===== src/rtl/alu_cmd_sequencer_if.sv =====
// Handshake and ALU bus bundle for alu_cmd_sequencer.
// master is the sequencer's view; slave is the command source, ALU and result consumer.
interface alu_cmd_sequencer_if;
    logic       cmd_valid;
    logic       cmd_ready;
    logic [3:0] cmd_opcode;
    logic [7:0] cmd_a;
    logic [7:0] cmd_b;
    logic [3:0] alu_opcode;
    logic [7:0] alu_a;
    logic [7:0] alu_b;
    logic       alu_en;
    logic [7:0] alu_result;
    logic       res_valid;
    logic       res_ready;
    logic [7:0] res_data;
    logic [3:0] res_opcode;
    logic       res_err;
    logic [2:0] res_count;

    modport master (
        input  cmd_valid, cmd_opcode, cmd_a, cmd_b, alu_result, res_ready,
        output cmd_ready, alu_opcode, alu_a, alu_b, alu_en,
               res_valid, res_data, res_opcode, res_err, res_count
    );

    modport slave (
        output cmd_valid, cmd_opcode, cmd_a, cmd_b, alu_result, res_ready,
        input  cmd_ready, alu_opcode, alu_a, alu_b, alu_en,
               res_valid, res_data, res_opcode, res_err, res_count
    );
endinterface


===== src/rtl/alu_cmd_sequencer.sv =====
// Issues one ALU operation at a time, captures the result after ALU_LATENCY cycles,
// and queues results (or error entries for rejected commands) in a FWFT FIFO.
module alu_cmd_sequencer #(
    parameter int unsigned ALU_LATENCY = 1,
    parameter int unsigned RES_DEPTH   = 4
) (
    input  logic                clk,
    input  logic                reset,
    alu_cmd_sequencer_if.master bus
);
    localparam int unsigned AW      = (RES_DEPTH > 1) ? $clog2(RES_DEPTH) : 1;
    localparam logic [2:0]  DEPTH_C = 3'(RES_DEPTH);

    typedef enum logic [2:0] {IDLE, ISSUE, WAIT, CAPTURE, REJECT} state_e;

    state_e        state_q;
    logic [3:0]    op_q;
    logic [3:0]    alu_op_q;
    logic [7:0]    alu_a_q;
    logic [7:0]    alu_b_q;
    logic          alu_en_q;
    logic [2:0]    wait_q;

    logic [7:0]    mem_data_q [RES_DEPTH];
    logic [3:0]    mem_op_q   [RES_DEPTH];
    logic          mem_err_q  [RES_DEPTH];
    logic [AW-1:0] wr_ptr_q;
    logic [AW-1:0] rd_ptr_q;
    logic [2:0]    count_q;
    logic [7:0]    last_data_q;
    logic [3:0]    last_op_q;
    logic          last_err_q;

    logic          cmd_ready;
    logic          accept;
    logic          illegal;
    logic          capture;
    logic          push;
    logic          pop;
    logic          empty;

    assign empty     = (count_q == 3'd0);
    assign cmd_ready = !reset && (state_q == IDLE) && (count_q < DEPTH_C);
    assign accept    = bus.cmd_valid && cmd_ready;
    assign illegal   = (bus.cmd_opcode > 4'd8) ||
                       ((bus.cmd_opcode == 4'd3) && (bus.cmd_b == 8'h00));
    // The result is sampled on the edge that moves WAIT into CAPTURE, i.e. exactly
    // ALU_LATENCY edges after the alu_en edge; CAPTURE then only returns to IDLE.
    assign capture   = (state_q == WAIT) && (wait_q == 3'd1);
    assign push      = capture || (state_q == REJECT);
    assign pop       = !empty && bus.res_ready;

    assign bus.cmd_ready  = cmd_ready;
    assign bus.alu_opcode = alu_op_q;
    assign bus.alu_a      = alu_a_q;
    assign bus.alu_b      = alu_b_q;
    assign bus.alu_en     = alu_en_q;
    assign bus.res_valid  = !empty;
    assign bus.res_data   = empty ? last_data_q : mem_data_q[rd_ptr_q];
    assign bus.res_opcode = empty ? last_op_q   : mem_op_q[rd_ptr_q];
    assign bus.res_err    = empty ? last_err_q  : mem_err_q[rd_ptr_q];
    assign bus.res_count  = count_q;

    always_ff @(posedge clk or posedge reset) begin
        if (reset) begin
            state_q  <= IDLE;
            op_q     <= '0;
            alu_op_q <= '0;
            alu_a_q  <= '0;
            alu_b_q  <= '0;
            alu_en_q <= 1'b0;
            wait_q   <= '0;
        end else begin
            alu_en_q <= 1'b0;
            unique case (state_q)
                IDLE: begin
                    if (accept) begin
                        op_q <= bus.cmd_opcode;
                        if (illegal) begin
                            state_q <= REJECT;
                        end else begin
                            state_q  <= ISSUE;
                            alu_op_q <= bus.cmd_opcode;
                            alu_a_q  <= bus.cmd_a;
                            alu_b_q  <= bus.cmd_b;
                            alu_en_q <= 1'b1;
                        end
                    end
                end
                ISSUE: begin
                    state_q <= WAIT;
                    wait_q  <= 3'(ALU_LATENCY);
                end
                WAIT: begin
                    if (wait_q == 3'd1) state_q <= CAPTURE;
                    else                wait_q  <= wait_q - 3'd1;
                end
                CAPTURE, REJECT: state_q <= IDLE;
                default:         state_q <= IDLE;
            endcase
        end
    end

    always_ff @(posedge clk or posedge reset) begin
        if (reset) begin
            for (int unsigned i = 0; i < RES_DEPTH; i++) begin
                mem_data_q[i] <= '0;
                mem_op_q[i]   <= '0;
                mem_err_q[i]  <= 1'b0;
            end
            wr_ptr_q    <= '0;
            rd_ptr_q    <= '0;
            count_q     <= '0;
            last_data_q <= '0;
            last_op_q   <= '0;
            last_err_q  <= 1'b0;
        end else begin
            if (push) begin
                mem_data_q[wr_ptr_q] <= capture ? bus.alu_result : 8'h00;
                mem_op_q[wr_ptr_q]   <= op_q;
                mem_err_q[wr_ptr_q]  <= !capture;
                wr_ptr_q             <= wr_ptr_q + AW'(1);
            end
            if (pop) begin
                last_data_q <= mem_data_q[rd_ptr_q];
                last_op_q   <= mem_op_q[rd_ptr_q];
                last_err_q  <= mem_err_q[rd_ptr_q];
                rd_ptr_q    <= rd_ptr_q + AW'(1);
            end
            unique case ({push, pop})
                2'b10:   count_q <= count_q + 3'd1;
                2'b01:   count_q <= count_q - 3'd1;
                default: count_q <= count_q;
            endcase
        end
    end
endmodule


===== src/flat_wrapper.sv =====
// flat-port wrapper written by rule: the top's interface ports become plain ports
module alu_cmd_sequencer_flat 
#(
    parameter int unsigned ALU_LATENCY = 1,
    parameter int unsigned RES_DEPTH   = 4
)
  (clk, reset, bus_cmd_valid, bus_cmd_opcode, bus_cmd_a, bus_cmd_b, bus_alu_result, bus_res_ready, bus_cmd_ready, bus_alu_opcode, bus_alu_a, bus_alu_b, bus_alu_en, bus_res_valid, bus_res_data, bus_res_opcode, bus_res_err, bus_res_count);
  alu_cmd_sequencer_if bus_i ();
  input  logic clk;
  input  logic reset;
  input wire logic [$bits(bus_i.cmd_valid)-1:0] bus_cmd_valid;
  input wire logic [$bits(bus_i.cmd_opcode)-1:0] bus_cmd_opcode;
  input wire logic [$bits(bus_i.cmd_a)-1:0] bus_cmd_a;
  input wire logic [$bits(bus_i.cmd_b)-1:0] bus_cmd_b;
  input wire logic [$bits(bus_i.alu_result)-1:0] bus_alu_result;
  input wire logic [$bits(bus_i.res_ready)-1:0] bus_res_ready;
  output wire logic [$bits(bus_i.cmd_ready)-1:0] bus_cmd_ready;
  output wire logic [$bits(bus_i.alu_opcode)-1:0] bus_alu_opcode;
  output wire logic [$bits(bus_i.alu_a)-1:0] bus_alu_a;
  output wire logic [$bits(bus_i.alu_b)-1:0] bus_alu_b;
  output wire logic [$bits(bus_i.alu_en)-1:0] bus_alu_en;
  output wire logic [$bits(bus_i.res_valid)-1:0] bus_res_valid;
  output wire logic [$bits(bus_i.res_data)-1:0] bus_res_data;
  output wire logic [$bits(bus_i.res_opcode)-1:0] bus_res_opcode;
  output wire logic [$bits(bus_i.res_err)-1:0] bus_res_err;
  output wire logic [$bits(bus_i.res_count)-1:0] bus_res_count;
  assign bus_i.cmd_valid = bus_cmd_valid;
  assign bus_i.cmd_opcode = bus_cmd_opcode;
  assign bus_i.cmd_a = bus_cmd_a;
  assign bus_i.cmd_b = bus_cmd_b;
  assign bus_i.alu_result = bus_alu_result;
  assign bus_i.res_ready = bus_res_ready;
  assign bus_cmd_ready = bus_i.cmd_ready;
  assign bus_alu_opcode = bus_i.alu_opcode;
  assign bus_alu_a = bus_i.alu_a;
  assign bus_alu_b = bus_i.alu_b;
  assign bus_alu_en = bus_i.alu_en;
  assign bus_res_valid = bus_i.res_valid;
  assign bus_res_data = bus_i.res_data;
  assign bus_res_opcode = bus_i.res_opcode;
  assign bus_res_err = bus_i.res_err;
  assign bus_res_count = bus_i.res_count;
  alu_cmd_sequencer #(.ALU_LATENCY(ALU_LATENCY), .RES_DEPTH(RES_DEPTH)) u_core (.clk(clk), .reset(reset), .bus(bus_i));
endmodule

===== config.mk =====
export PLATFORM = asap7
export DESIGN_NAME = alu_cmd_sequencer_flat
export DESIGN_NICKNAME = d
export VERILOG_FILES = /design/src/rtl/alu_cmd_sequencer_if.sv /design/src/rtl/alu_cmd_sequencer.sv /design/src/flat_wrapper.sv
export SDC_FILE = /design/constraint.sdc
export NUM_CORES = 1
export LEC_CHECK = 0
export BUFFER_PORTS_ARGS = -buffer_cell BUFx2_ASAP7_75t_R
export CAP_MARGIN = 20
export CORE_AREA = 1.5 1.5 13.6 13.8
export CORNER = WC
export CTS_CLUSTER_SIZE = 16
export DETAILED_ROUTE_END_ITERATION = 16
export DIE_AREA = 0 0 15.1 15.3
export PLACE_DENSITY_LB_ADDON = 0.08
export SLEW_MARGIN = 0
export SYNTH_ARGS = -nofsm -noshare
export SYNTH_HDL_FRONTEND = slang
export SYNTH_SLANG_ARGS = --single-unit
export TNS_END_PERCENT = 20

===== constraint.sdc =====
# times in ps, capacitances in fF
create_clock -name clk -period 1925 [get_ports clk]
set_input_delay 0 -clock clk [delete_from_list [all_inputs] [get_ports clk]]
set_output_delay 0 -clock clk [all_outputs]
set_load 1 [all_outputs]

==> out/metrics.cfg, run 1 <==
[outcome]
outcome = finished clean

[synth]
synth_commonest_cells = 103 x DFFASRHQNx1, 75 x OA21x2, 71 x NAND2x1, 67 x INVx1, 55 x AO21x1
yosys_warnings = 1
synth_top_cell_area_share = 0.501
synth_most_common_cell = DFFASRHQNx1
synth_seq_cells = 103
synth_cell_types = 28
synthArstFlopShare = 1.00
synth_top_area_cell = DFFASRHQNx1
yosys-top-cells-area = DFFASRHQNx1 50%, OA21x2 9.8%, NAND2x1 8.0%
avgSynthCellArea_um2 = 0.142
synth_top_flop_cell = DFFASRHQNx1
synth_seq_area_share = 0.501
synth_area_um2 = 77.9
synthCells = 549

[route]
vias = 5370
route.detailed.drc = 0
routed_wl_um = 1460
ant_nets = 0
vias_per_cell = 6.17
wl_per_cell_um = 1.68
dr.pass1.iters = 4
drt_iter0_drc = 168

[cts]
cts_tree = done
cts_buffer_depth = 2
clkTransAtPathRegs_ps = 43
clk-insertion-delay-late_ps = 96
postCtsSetupRepairBufs = 0
cts_made_buffers = 9
cts_max_level = 3
holdBufCountCts = 72
cts.root.buffer_cell = BUFx4
cts.sinks = 103

[cells_and_area]
diodes = 0
area_delta_synth_final_pct = 21.4
postLayoutCoreUtil = 0.647
drive_gt1_frac = 0.391
layoutNonFillerInstCount = 870
fin_area_um2 = 94.6
layout.nets = 807

[global_routing]
gr-total-overflow = 0
track_usage = 0.0805
grt_pass1_vias = 5045
grt_max_degree = 65
grt_pass1_wl_um = 2430

[timing]
grt_setup_unrepaired = no
fmax_ghz = 1.51
hold_slack_ps = 4.55
period_minus_slack_ps = 662
drv_slew = 0
finalSetupViolCount = 0
finalCritPeriodShare = 0.344
relSlewSlack = 0.179
timing.setup.tns_ps = 0
finClkSkew_ps = 7.28
worstMarginPinSlew_ps = 263
hold_viol = 0

[die]
die_h_um = 15.3
dieArea_um2 = 231
io_pins = 71
fp.dieW_um = 15.1
initial_utilization = 0.533
rows = 45
core_um2 = 146

[setup_path]
crit_start = u_core.rd_ptr_q[0]$_DFFE_PP0P_
cp_slowest_cell = DFFASRHQNx1
path_class = flop to output pin
crit_path_end_kind = output pin
crit_required_ps = 1925
arrival_ps = 662
max_stage_delay_ps = 179
reg2reg_from = u_core.state_q[0]$_DFFE_PP0P_
critPathLaunchType = flop
worstPathCellList = BUFx2 > NAND2x1 > OA211x2 > AO21x1 > OA21x2 > BUFx2
path_common_cell = BUFx2
worstPathMaxFanout = 39

[placed_design]
io_buffers = 70
place_congestion = 0.550
place_inst = 779
dp.final_hpwl_um = 1030
dpl_cell_area_um2 = 87.4

[power]
power_leakage_nw = 867
p_per_area_nw_per_um2 = 2670
ir_worst_vdd_mv = 0.671

[flow_run]
drv_cap = 0

[min_path]
hold_start = bus_alu_result[3]
hold_class = primary input to flop

-- power by group --
group	leakage, nW	internal [mW]	switching (mW)
sequential	247	0.0804	0.0191
combinational	592	0.0702	0.0551
clock	28.3	0.0115	0.0152
total	867	0.162	0.0894
-- final timing paths --
| kind | slack (ps) | endpoint | cells after the start |
|---|---|---|---|
| setup / recovery | 1263 | bus_res_data[2] | 6 |
| hold / removal | 5 | u_core.mem_data_q[3]$_DFFE_PP0P_ | 5 |
| setup reg to reg | 1279 | u_core.mem_op_q[15]$_DFFE_PP0P_ | 5 |
| hold reg to reg | 86 | u_core.mem_op_q[8]$_DFFE_PP0P_ | 1 |
| max in group asynchronous | 1805 | u_core.last_data_q[2]$_DFFE_PP0P_ | 6 |
| min in group asynchronous | 19 | u_core.bus.alu_a[0]$_DFFE_PP0P_ | 6 |
-- worst max-delay path: cells and delay by family, from the launching register on --
| kind | cells | cell delay [ps] |
|---|---|---|
| flops | 1 | 179 |
| buf+inv | 2 | 197 |
| simple gates | 1 | 31 |
| compound gates | 3 | 146 |
-- cells by family (layout without fill, tap and decap cells) --
logic type / count (synthesis) / in the layout / synth area share
AO/OA/AOI/OAI: 160 / 160 / 0.206
XOR/XNOR: 8 / 8 / 0.0165
buffers and inverters: 106 / 235 / 0.0803
flip-flops: 103 / 103 / 0.501
other: 1 / 103 / 0.000561
AND/OR/NAND/NOR: 171 / 171 / 0.196
-- per-layer routing --
layer / vias to the layer above / GRT usage / wire length, um
M6: 0 / 0 / 3
M3: 247 / 0.158 / 707
M4: 32 / 0.0273 / 140
M5: 2 / 0.0235 / 38
M1: 2114 / - / -
M7: - / 0 / 0
M2: 2975 / 0.186 / 574
-- cell usage in the layout (no fill, tap or decap) --
cell type / count
AND2x2: 16
AND3x1: 24
AND4x1: 2
AND5x1: 1
AO21x1: 55
AO22x1: 1
AO32x1: 1
AOI21x1: 7
AOI22x1: 1
BUFx10: 2
BUFx2: 153
BUFx4: 9
BUFx5: 1
BUFx6f: 1
DFFASRHQNx1: 103
INVx1: 66
INVx3: 2
INVx4: 1
NAND2x1: 71
NAND3x1: 3
NOR2x1: 23
OA211x2: 13
OA21x2: 75
OA22x2: 1
OAI21x1: 6
OR2x2: 23
OR3x1: 6
OR4x1: 2
TIEHIx1: 103
XNOR2x2: 6
XOR2x2: 2
-- area by class of cell --
| cell class | instances | area (um^2) |
|---|---|---|
| fill | 808 | 51.7 |
| sequential | 103 | 39.0 |
| multi-input combinational | 339 | 32.6 |
| timing repair buffer | 152 | 11.2 |
| tie | 103 | 4.51 |
| inverter | 67 | 2.97 |
| tap | 90 | 2.62 |
| clock buffer | 14 | 1.55 |
| clock inverter | 2 | 0.146 |
-- state kept, by name, summed over array words and instances, names as in the netlist, 8 cells and up --
name,cells
u_core.bus.alu_b,8
u_core.bus.alu_a,8
u_core.mem_op_q,16
u_core.last_data_q,8
u_core.mem_data_q,32
-- metrics by stage --
step                      total power, mW  worst slack [ps]
after floorplan                     0.203              1093
after global placement              0.223              1295
after detailed placement            0.225              1281
after CTS                           0.254              1257
after global routing                0.264              1224
final                               0.252              1263
No activity file was read; power rests on OpenSTA's default activity.
==> inputs of run 2 (changes only) <==
Clock period 1925 ps to 650 ps, I/O delays scaled along.
==> run 2 against run 1 <==
  * Combinational power grew to 3.1 times the previous value
  * Register-to-register slack worse by 1200 ps
  * Sequential share of layout area is 0.48 points lower
  * Core utilization is 0.76 points higher
  * Die area stayed put
  * Sequential power grew to 2.9 times the previous value
  * Cell count is 1.3% higher
  * Count of clock-buffer cells in the layout is 1 higher
  * Clock power grew to 3.3 times the previous value
  * Critical path type unchanged
  * Largest power group unchanged
==> out/metrics.cfg, run 2 (synthesized netlist as in run 1, its figures left out) <==
[timing]
relSlewSlack = 0.221  ; +0.0425
finClkSkew_ps = 6.99  ; -0.289 ps
drv_slew = 0  ; unchanged
worstMarginPinSlew_ps = 249  ; -13.6 ps
finalCritPeriodShare = 0.849
timing.setup.tns_ps = 0  ; unchanged
fmax_ghz = 1.81
grt_setup_unrepaired = no
hold_viol = 0  ; unchanged
period_minus_slack_ps = 552
finalSetupViolCount = 0  ; unchanged

[power]
power_leakage_nw = 890  ; +2.6%
ir_worst_vdd_mv = 2.02  ; +200%
p_per_area_nw_per_um2 = 7940  ; +200%

[global_routing]
grt_pass1_wl_um = 2450  ; +0.74%
grt_max_degree = 91  ; +40%
grt_pass1_vias = 4998  ; -0.93%
track_usage = 0.0811  ; +0.000693
gr-total-overflow = 0  ; unchanged

[die]
die_h_um = 15.3  ; unchanged
dieArea_um2 = 231  ; unchanged
rows = 45  ; unchanged
core_um2 = 146  ; unchanged
io_pins = 71  ; unchanged
fp.dieW_um = 15.1  ; unchanged
initial_utilization = 0.533  ; unchanged

[cells_and_area]
final_cell_mix = 161 x BUFx2, 103 x DFFASRHQNx1, 103 x TIEHIx1
layoutNonFillerInstCount = 881  ; +1.3%
area_delta_synth_final_pct = 22.8
final_common_cell = BUFx2
drive_gt1_frac = 0.399  ; +0.00847
largest_register_ffs = 32  ; unchanged
fillers = 769  ; -4.8%
top_regs = u_core.mem_data_q x32, u_core.mem_op_q x16
diodes = 0  ; unchanged
top_register = u_core.mem_data_q
layout.nets = 818  ; +1.4%

[placed_design]
place_congestion = 0.556  ; +1.1%
io_buffers = 70  ; unchanged
place_inst = 785  ; +0.77%
dp.final_hpwl_um = 1010  ; -1.9%

[cts]
clkTransAtPathRegs_ps = 45  ; +2 ps
post_cts_resized = 0
cts_made_buffers = 9  ; unchanged
cts.sinks = 103  ; unchanged
cts_max_level = 3  ; unchanged
cts.root.buffer_cell = BUFx4
clk-insertion-delay-late_ps = 97  ; about the same
cts_buffer_depth = 2  ; unchanged
cts_tree = done
holdBufCountCts = 76  ; +5.6%
postCtsSetupRepairBufs = 0  ; unchanged

[setup_path]
max_stage_delay_ps = 160  ; -19 ps
path_class = flop to output pin
worstPathCellList = BUFx5 > NAND2x1 > OA211x2 > AO21x1 > OA21x2 > BUFx2
crit_required_ps = 650  ; -1275 ps
arrival_ps = 552  ; -111 ps
crit_path_end_kind = output pin
worstPathMaxFanout = 26  ; -33%
cp_slowest_cell = DFFASRHQNx1
critPathLaunchType = flop

[route]
routed_wl_um = 1480  ; +1.3%
drt_iter0_drc = 202  ; +20%
vias = 5528  ; +2.9%
route.detailed.drc = 0  ; unchanged
vias_per_cell = 6.27  ; +1.7%
wl_per_cell_um = 1.68  ; about the same
dr.pass1.iters = 4  ; unchanged
ant_nets = 0  ; unchanged

[outcome]
outcome = finished clean

[flow_run]
drv_cap = 0  ; unchanged

[min_path]
hold_class = primary input to flop

## run 2: cell types whose count changed in the layout (fill, tap and decap cells not counted)
cell	before	now
INVx3	2	0
BUFx2	153	161
INVx4	1	2
BUFx3	0	1
BUFx10	2	1
BUFx8	0	4
## run 2: final timing paths
kind                                                start                                 to  slack, ps  cells past startpoint
setup / recovery           u_core.rd_ptr_q[0]$_DFFE_PP0P_                        bus_res_err         98                      6
hold / removal                               bus_cmd_a[3]    u_core.bus.alu_a[3]$_DFFE_PP0P_          5                      5
setup reg to reg            u_core.state_q[2]$_DFFE_PP0P_    u_core.mem_op_q[13]$_DFFE_PP0P_        106                      4
hold reg to reg            u_core.mem_op_q[2]$_DFFE_PP0P_     u_core.mem_op_q[2]$_DFFE_PP0P_         85                      1
max in group asynchronous                           reset  u_core.mem_data_q[28]$_DFFE_PP0P_        516                      6
min in group asynchronous                           reset    u_core.last_op_q[2]$_DFFE_PP0P_         29                      6
## run 2: per-layer routing
metal	routed length, um	vias up	global-route usage	part of all wire
M7	0	-	0	0
M6	0	0	0	0
M5	35	0	0.0249	0.024
M4	149	33	0.0268	0.10
M3	707	315	0.155	0.48
M2	589	3044	0.191	0.40
M1	-	2136	-	-
## run 2: stage by stage
step / area, um^2 / hold slack (ps) / setup WS (ps) / util / power (mW)
global placement: 87.9 / 21.2 / 124 / 0.601 / 0.662
floorplan: 82.4 / 14.8 / 110 / - / 0.599
global route: 95.7 / 0.327 / 73.8 / 0.654 / 0.793
CTS: 95.4 / 0.989 / 93.5 / 0.652 / 0.764
finish: 95.7 / 5.18 / 98.4 / 0.654 / 0.760
detailed placement: 87.9 / 21.0 / 112 / 0.601 / 0.667
## run 2: cell type report
cell class	instances	area, um^2	share of cell area
inverter	67	2.97	0.0311
sequential	103	39.0	0.408
clock buffer	15	1.90	0.0198
timing repair buffer	163	12.0	0.125
multi-input combinational	339	32.6	0.340
tie	103	4.51	0.0471
clock inverter	1	0.0875	0.000914
tap	90	2.62	0.0274
## run 2: power by group
group | leakage [nW] | internal [mW] | total (mW) | switching [mW]
Clock | 34.7 | 0.0425 | 0.0889 | 0.0463
Combinational | 609 | 0.211 | 0.385 | 0.173
Sequential | 247 | 0.238 | 0.287 | 0.0481
## run 2: worst max-delay path: cells and delay by family (launching register included)
| family | cells | cell delay, ps |
|---|---|---|
| compound gates | 3 | 140 |
| buf+inv | 2 | 126 |
| flops | 1 | 160 |
| simple gates | 1 | 20 |
